$ cat config.mk
export PLATFORM = asap7
export DESIGN_NAME = wide_mac_stream
export DESIGN_NICKNAME = d
export VERILOG_FILES = /design/src/rtl/wide_mac_stream.sv
export SDC_FILE = /design/constraint.sdc
export NUM_CORES = 2
export LEC_CHECK = 0
export BUFFER_PORTS_ARGS = -buffer_cell BUFx4_ASAP7_75t_R
export CAP_MARGIN = 20
export CORE_MARGIN = 1
export CORE_UTILIZATION = 40
export CORNER = BC
export DETAILED_ROUTE_END_ITERATION = 6
export PLACE_DENSITY = 0.57
export SLEW_MARGIN = 25
export SYNTH_ARGS = -nofsm -noshare
export SYNTH_HDL_FRONTEND = slang
export SYNTH_SLANG_ARGS = --single-unit
$ cat constraint.sdc
# times in ps, capacitances in fF
create_clock -name clk -period 1928 [get_ports clk]
set_input_delay 289.2 -clock clk [delete_from_list [all_inputs] [get_ports clk]]
set_output_delay 289.2 -clock clk [all_outputs]
set_load 2 [all_outputs]
$ cat src/rtl/wide_mac_stream.sv
// Pipelined streaming multiply-accumulate: sums A*B over each s_last-terminated group
// and emits one result per group with a sticky overflow flag, under valid/ready flow control.
module wide_mac_stream #(
    parameter int A_WIDTH      = 24,
    parameter int A_UNSIGNED   = 1,
    parameter int B_WIDTH      = 34,
    parameter int B_UNSIGNED   = 1,
    parameter int ACC_WIDTH    = 64,
    parameter int OUT_WIDTH    = ACC_WIDTH,
    parameter int MULT_LATENCY = 4,
    parameter int SATURATE     = 1
) (
    input  logic                 clk,
    input  logic                 rst,
    input  logic                 s_valid,
    output logic                 s_ready,
    input  logic [A_WIDTH-1:0]   s_a,
    input  logic [B_WIDTH-1:0]   s_b,
    input  logic                 s_last,
    output logic                 m_valid,
    input  logic                 m_ready,
    output logic [OUT_WIDTH-1:0] m_data,
    output logic                 m_overflow
);

    localparam int MW         = A_WIDTH + B_WIDTH;
    localparam bit RES_SIGNED = (A_UNSIGNED == 0) || (B_UNSIGNED == 0);
    localparam int L          = MULT_LATENCY;

    if (A_UNSIGNED != 0 && A_UNSIGNED != 1) begin : g_chk_a
        $fatal(1, "wide_mac_stream: A_UNSIGNED must be 0 or 1");
    end
    if (B_UNSIGNED != 0 && B_UNSIGNED != 1) begin : g_chk_b
        $fatal(1, "wide_mac_stream: B_UNSIGNED must be 0 or 1");
    end
    if (ACC_WIDTH < MW) begin : g_chk_acc
        $fatal(1, "wide_mac_stream: ACC_WIDTH must be >= A_WIDTH+B_WIDTH");
    end
    if (OUT_WIDTH > ACC_WIDTH || OUT_WIDTH < 1) begin : g_chk_out
        $fatal(1, "wide_mac_stream: OUT_WIDTH must be in 1..ACC_WIDTH");
    end
    if (MULT_LATENCY < 2) begin : g_chk_lat
        $fatal(1, "wide_mac_stream: MULT_LATENCY must be >= 2");
    end

    logic                 w_ce;
    logic                 w_a_sign;
    logic                 w_b_sign;
    logic                 r_in_valid;
    logic                 r_in_last;
    logic [MW-1:0]        r_a;
    logic [MW-1:0]        r_b;
    logic [MW-1:0]        r_prod [L];
    logic [L-1:0]         r_pv;
    logic [L-1:0]         r_pl;
    logic [ACC_WIDTH-1:0] w_prod_ext;
    logic [ACC_WIDTH-1:0] w_base;
    logic [ACC_WIDTH-1:0] w_sum;
    logic [ACC_WIDTH-1:0] w_acc_next;
    logic                 w_carry;
    logic                 w_ovf;
    logic                 w_sticky_next;
    logic [ACC_WIDTH-1:0] r_acc;
    logic                 r_first;
    logic                 r_sticky;
    logic                 r_m_valid;
    logic [OUT_WIDTH-1:0] r_m_data;
    logic                 r_m_ovf;

    assign w_ce       = !r_m_valid || m_ready;
    assign s_ready    = w_ce;
    assign m_valid    = r_m_valid;
    assign m_data     = r_m_data;
    assign m_overflow = r_m_ovf;

    // Operands are pre-extended to the full product width so a plain MW x MW
    // multiply truncated to MW bits yields the correct product for any signedness.
    assign w_a_sign = (A_UNSIGNED == 0) ? s_a[A_WIDTH-1] : 1'b0;
    assign w_b_sign = (B_UNSIGNED == 0) ? s_b[B_WIDTH-1] : 1'b0;

    always_ff @(posedge clk) begin
        if (rst) begin
            r_in_valid <= 1'b0;
            r_in_last  <= 1'b0;
        end else if (w_ce) begin
            r_in_valid <= s_valid;
            r_in_last  <= s_valid && s_last;
        end
    end

    always_ff @(posedge clk) begin
        if (w_ce) begin
            r_a <= {{B_WIDTH{w_a_sign}}, s_a};
            r_b <= {{A_WIDTH{w_b_sign}}, s_b};
        end
    end

    always_ff @(posedge clk) begin
        if (rst) begin
            r_pv <= '0;
            r_pl <= '0;
        end else if (w_ce) begin
            r_pv <= {r_pv[L-2:0], r_in_valid};
            r_pl <= {r_pl[L-2:0], r_in_last};
        end
    end

    always_ff @(posedge clk) begin
        if (w_ce) begin
            r_prod[0] <= r_a * r_b;
            for (int unsigned i = 1; i < L; i++) begin
                r_prod[i] <= r_prod[i-1];
            end
        end
    end

    if (ACC_WIDTH > MW) begin : g_ext
        logic w_psign;
        assign w_psign    = RES_SIGNED ? r_prod[L-1][MW-1] : 1'b0;
        assign w_prod_ext = {{(ACC_WIDTH-MW){w_psign}}, r_prod[L-1]};
    end else begin : g_noext
        assign w_prod_ext = r_prod[L-1];
    end

    always_comb begin
        w_base             = r_first ? '0 : r_acc;
        {w_carry, w_sum}   = {1'b0, w_base} + {1'b0, w_prod_ext};
        w_acc_next         = w_sum;
        w_ovf              = 1'b0;
        if (RES_SIGNED) begin
            if (w_base[ACC_WIDTH-1] == w_prod_ext[ACC_WIDTH-1] &&
                w_sum[ACC_WIDTH-1] != w_base[ACC_WIDTH-1]) begin
                w_ovf = 1'b1;
                if (SATURATE != 0) begin
                    w_acc_next = w_base[ACC_WIDTH-1] ? {1'b1, {(ACC_WIDTH-1){1'b0}}}
                                                     : {1'b0, {(ACC_WIDTH-1){1'b1}}};
                end
            end
        end else if (w_carry) begin
            w_ovf = 1'b1;
            if (SATURATE != 0) begin
                w_acc_next = '1;
            end
        end
        w_sticky_next = (!r_first && r_sticky) || w_ovf;
    end

    always_ff @(posedge clk) begin
        if (rst) begin
            r_acc     <= '0;
            r_first   <= 1'b1;
            r_sticky  <= 1'b0;
            r_m_valid <= 1'b0;
            r_m_data  <= '0;
            r_m_ovf   <= 1'b0;
        end else if (w_ce) begin
            r_m_valid <= r_pv[L-1] && r_pl[L-1];
            if (r_pv[L-1]) begin
                r_acc    <= w_acc_next;
                r_sticky <= w_sticky_next;
                r_first  <= r_pl[L-1];
                if (r_pl[L-1]) begin
                    r_m_data <= w_acc_next[ACC_WIDTH-1 -: OUT_WIDTH];
                    r_m_ovf  <= w_sticky_next;
                end
            end
        end
    end

endmodule

==> impl_metrics.json <==
{
  "status": "finished, final reports clean",
  "synth_most_common_cell": "INVx1",
  "fin_tns_setup_ps": 0,
  "grt_pass1_wl_mm": 21.5,
  "cts_tree": "built",
  "cts_hold_buf": 0,
  "htreeDepth": 1,
  "cp_slowest_cell": "DFFHQNx1",
  "yosys.cell_types.count": 48,
  "avgSynthCellArea_um2": 0.115,
  "crit_type": "reg2reg",
  "drv_slew": 0,
  "die-area_um2": 1820,
  "grt_max_degree": 105,
  "final_nets": 6425,
  "path_max_fanout": 15,
  "yosys.area.top_type": "FAx1",
  "max_freq_ghz": 1.12,
  "grt_use_total_pct": 9.04,
  "synth_seq_cells": 432,
  "arrival_ps": 958,
  "ant_nets": 0,
  "firstDrtPassIters": 4,
  "slowest_delay_ps": 88,
  "io_pins": 130,
  "grt_overflow_total": 0,
  "syn_area_um2": 662,
  "cts-root-buf": "BUFx8",
  "grt_pass1_vias": 40000,
  "cts_setup_buffers": 0,
  "worst_setup_hold_path_clk_slew_ps": 16,
  "syn-num-nets": 6537,
  "rsz0062_at_grt": "no",
  "dieWidth_um": 42.7,
  "finalWirelength_mm": 13.4,
  "synth_adder_area_share_pct": 23.3,
  "portBuffers": 129,
  "synth.yosys.seq_area_share_pct": 19.0,
  "min_path_type": "reg2reg",
  "relSlewSlack_pct": 18.1,
  "cap_violations": 0,
  "drc": 0,
  "ys_warn_count": 1,
  "postCtsResizedCells": 0,
  "antenna_cells": 0,
  "hold_viol_final": 0,
  "drive_gt1_share_pct": 24.8,
  "die_height_um": 42.7,
  "vias_per_cell": 6.95,
  "synthArstFlopShare_pct": 0,
  "ctsLongestPathBuffers": 3,
  "required_ps": 1995,
  "crit_top_cell": "FAx1",
  "synth-xor-area-share_pct": 7.93,
  "areaGrowthSynthToFinish_pct": 2.71,
  "cp-start-kind": "register",
  "place_ws_ps": 999,
  "synthTopCellsByCount": "1373 x INVx1, 919 x NOR2x1, 696 x FAx1",
  "dpl.hpwl_mm": 10.1,
  "dp.cells": 6002,
  "design.core.area_um2": 1640,
  "clock_sinks": 432,
  "clock_skew_ps": 15.4,
  "synth-compound-area-share_pct": 12.9,
  "numCtsBuffers": 25,
  "worst_slack_ps": 1037,
  "routabilityCongestion": 0.578,
  "netlist_top_cells_area": "FAx1 21%, DFFHQNx1 19%, NOR2x1 12%",
  "synth_comb_area_leader": "simple AND/OR/NAND/NOR gates",
  "synthCells": 5778,
  "clock_latency_ps": 87,
  "start_util_pct": 40.2,
  "worst_slew_pin_slew_ps": 262,
  "timing.final.crit_share_pct": 46.2,
  "setup_violations": 0,
  "rows": 150,
  "vias": 42100,
  "synthFlopType": "DFFHQNx1",
  "finalCriticalPeriod_ps": 891,
  "avgRoutedWirePerCell_um": 2.22,
  "yosysTopAreaCellShare_pct": 21.5,
  "first_iter_violations": 1137,
  "end_kind": "register",
  "yosys.area_share.simple_pct": 23.8,
  "final_cells": 6060
}
## cell usage in the layout (no fill, tap or decap), types with 52 or more instances in the layout
master    count
OA21x2       89
XOR2x2      117
MAJx2        94
XNOR2x2     208
OR3x1        60
DFFHQNx1    432
AO21x1      205
BUFx3        52
OA211x2     105
INVx1      1372
NOR2x1      918
AND2x2      325
FAx1        696
OR2x2       176
NAND2x1     164
BUFx4       129
AOI21x1     190
## metrics by stage
stage / instance area [um^2] / hold WS [ps] / util [%]
5_1_grt: 680 / 28.8 / 41.3
3_5_place_dp: 665 / 35.4 / 40.5
6_report: 680 / 26.1 / 41.3
2_1_floorplan: 662 / 34.6 / -
3_3_place_gp: 665 / 35.2 / 40.4
4_1_cts: 677 / 23.8 / 41.2
## cell families (layout without fill, tap and decap cells)
group / after synthesis / in the layout
simple gates: 1769 / 1769
buf+inv: 1714 / 1620
fa+ha+maj: 790 / 790
compound gates: 746 / 746
flops: 432 / 432
xor+xnor: 327 / 327
## cell type report
type	count	area [um^2]
tap	376	11.0
clock inverter	10	2.06
timing repair buffer	201	21.3
fill	8445	965
inverter	1374	60.2
multi-input combinational	3632	449
clock buffer	35	9.74
sequential	432	126
## state kept, by name (all words and copies together) (netlist names)
signal,cells
r_prod,232
r_acc,64
r_sticky,1
r_pl,4
m_overflow,1
r_pv,4
r_first,1
r_a,24
m_data,64
r_in_valid,1
r_in_last,1
m_valid,1
r_b,34
## routing by layer
metal | wire (um) | global-route usage (%)
M2 | 5810 | 24.6
M3 | 6220 | 17.3
M4 | 1270 | 1.66
M5 | 132 | 0.622
M6 | 0 | 0
M7 | 0 | 0
## critical path: cells and delay by family, from the launching register on
kind	cells	cell delay [ps]
buf+inv	5	98
xor+xnor	4	115
compound gates	10	188
flops	1	88
fa+ha+maj	10	313
simple gates	3	63
## path summary, 6_finish.rpt
check	depth (start not counted)	endpoint	slack, ps	from
hold reg to reg	1	r_prod[2][37]	26	r_prod[1][37]
setup reg to reg	32	r_prod[0][57]	1037	r_b[7]
hold / removal	1	r_prod[2][37]	26	r_prod[1][37]
setup / recovery	32	r_prod[0][57]	1037	r_b[7]
Power is left out: the tool's default activity adds up to more than one toggle a clock period on the data nets, which glitch-free logic cannot reach.
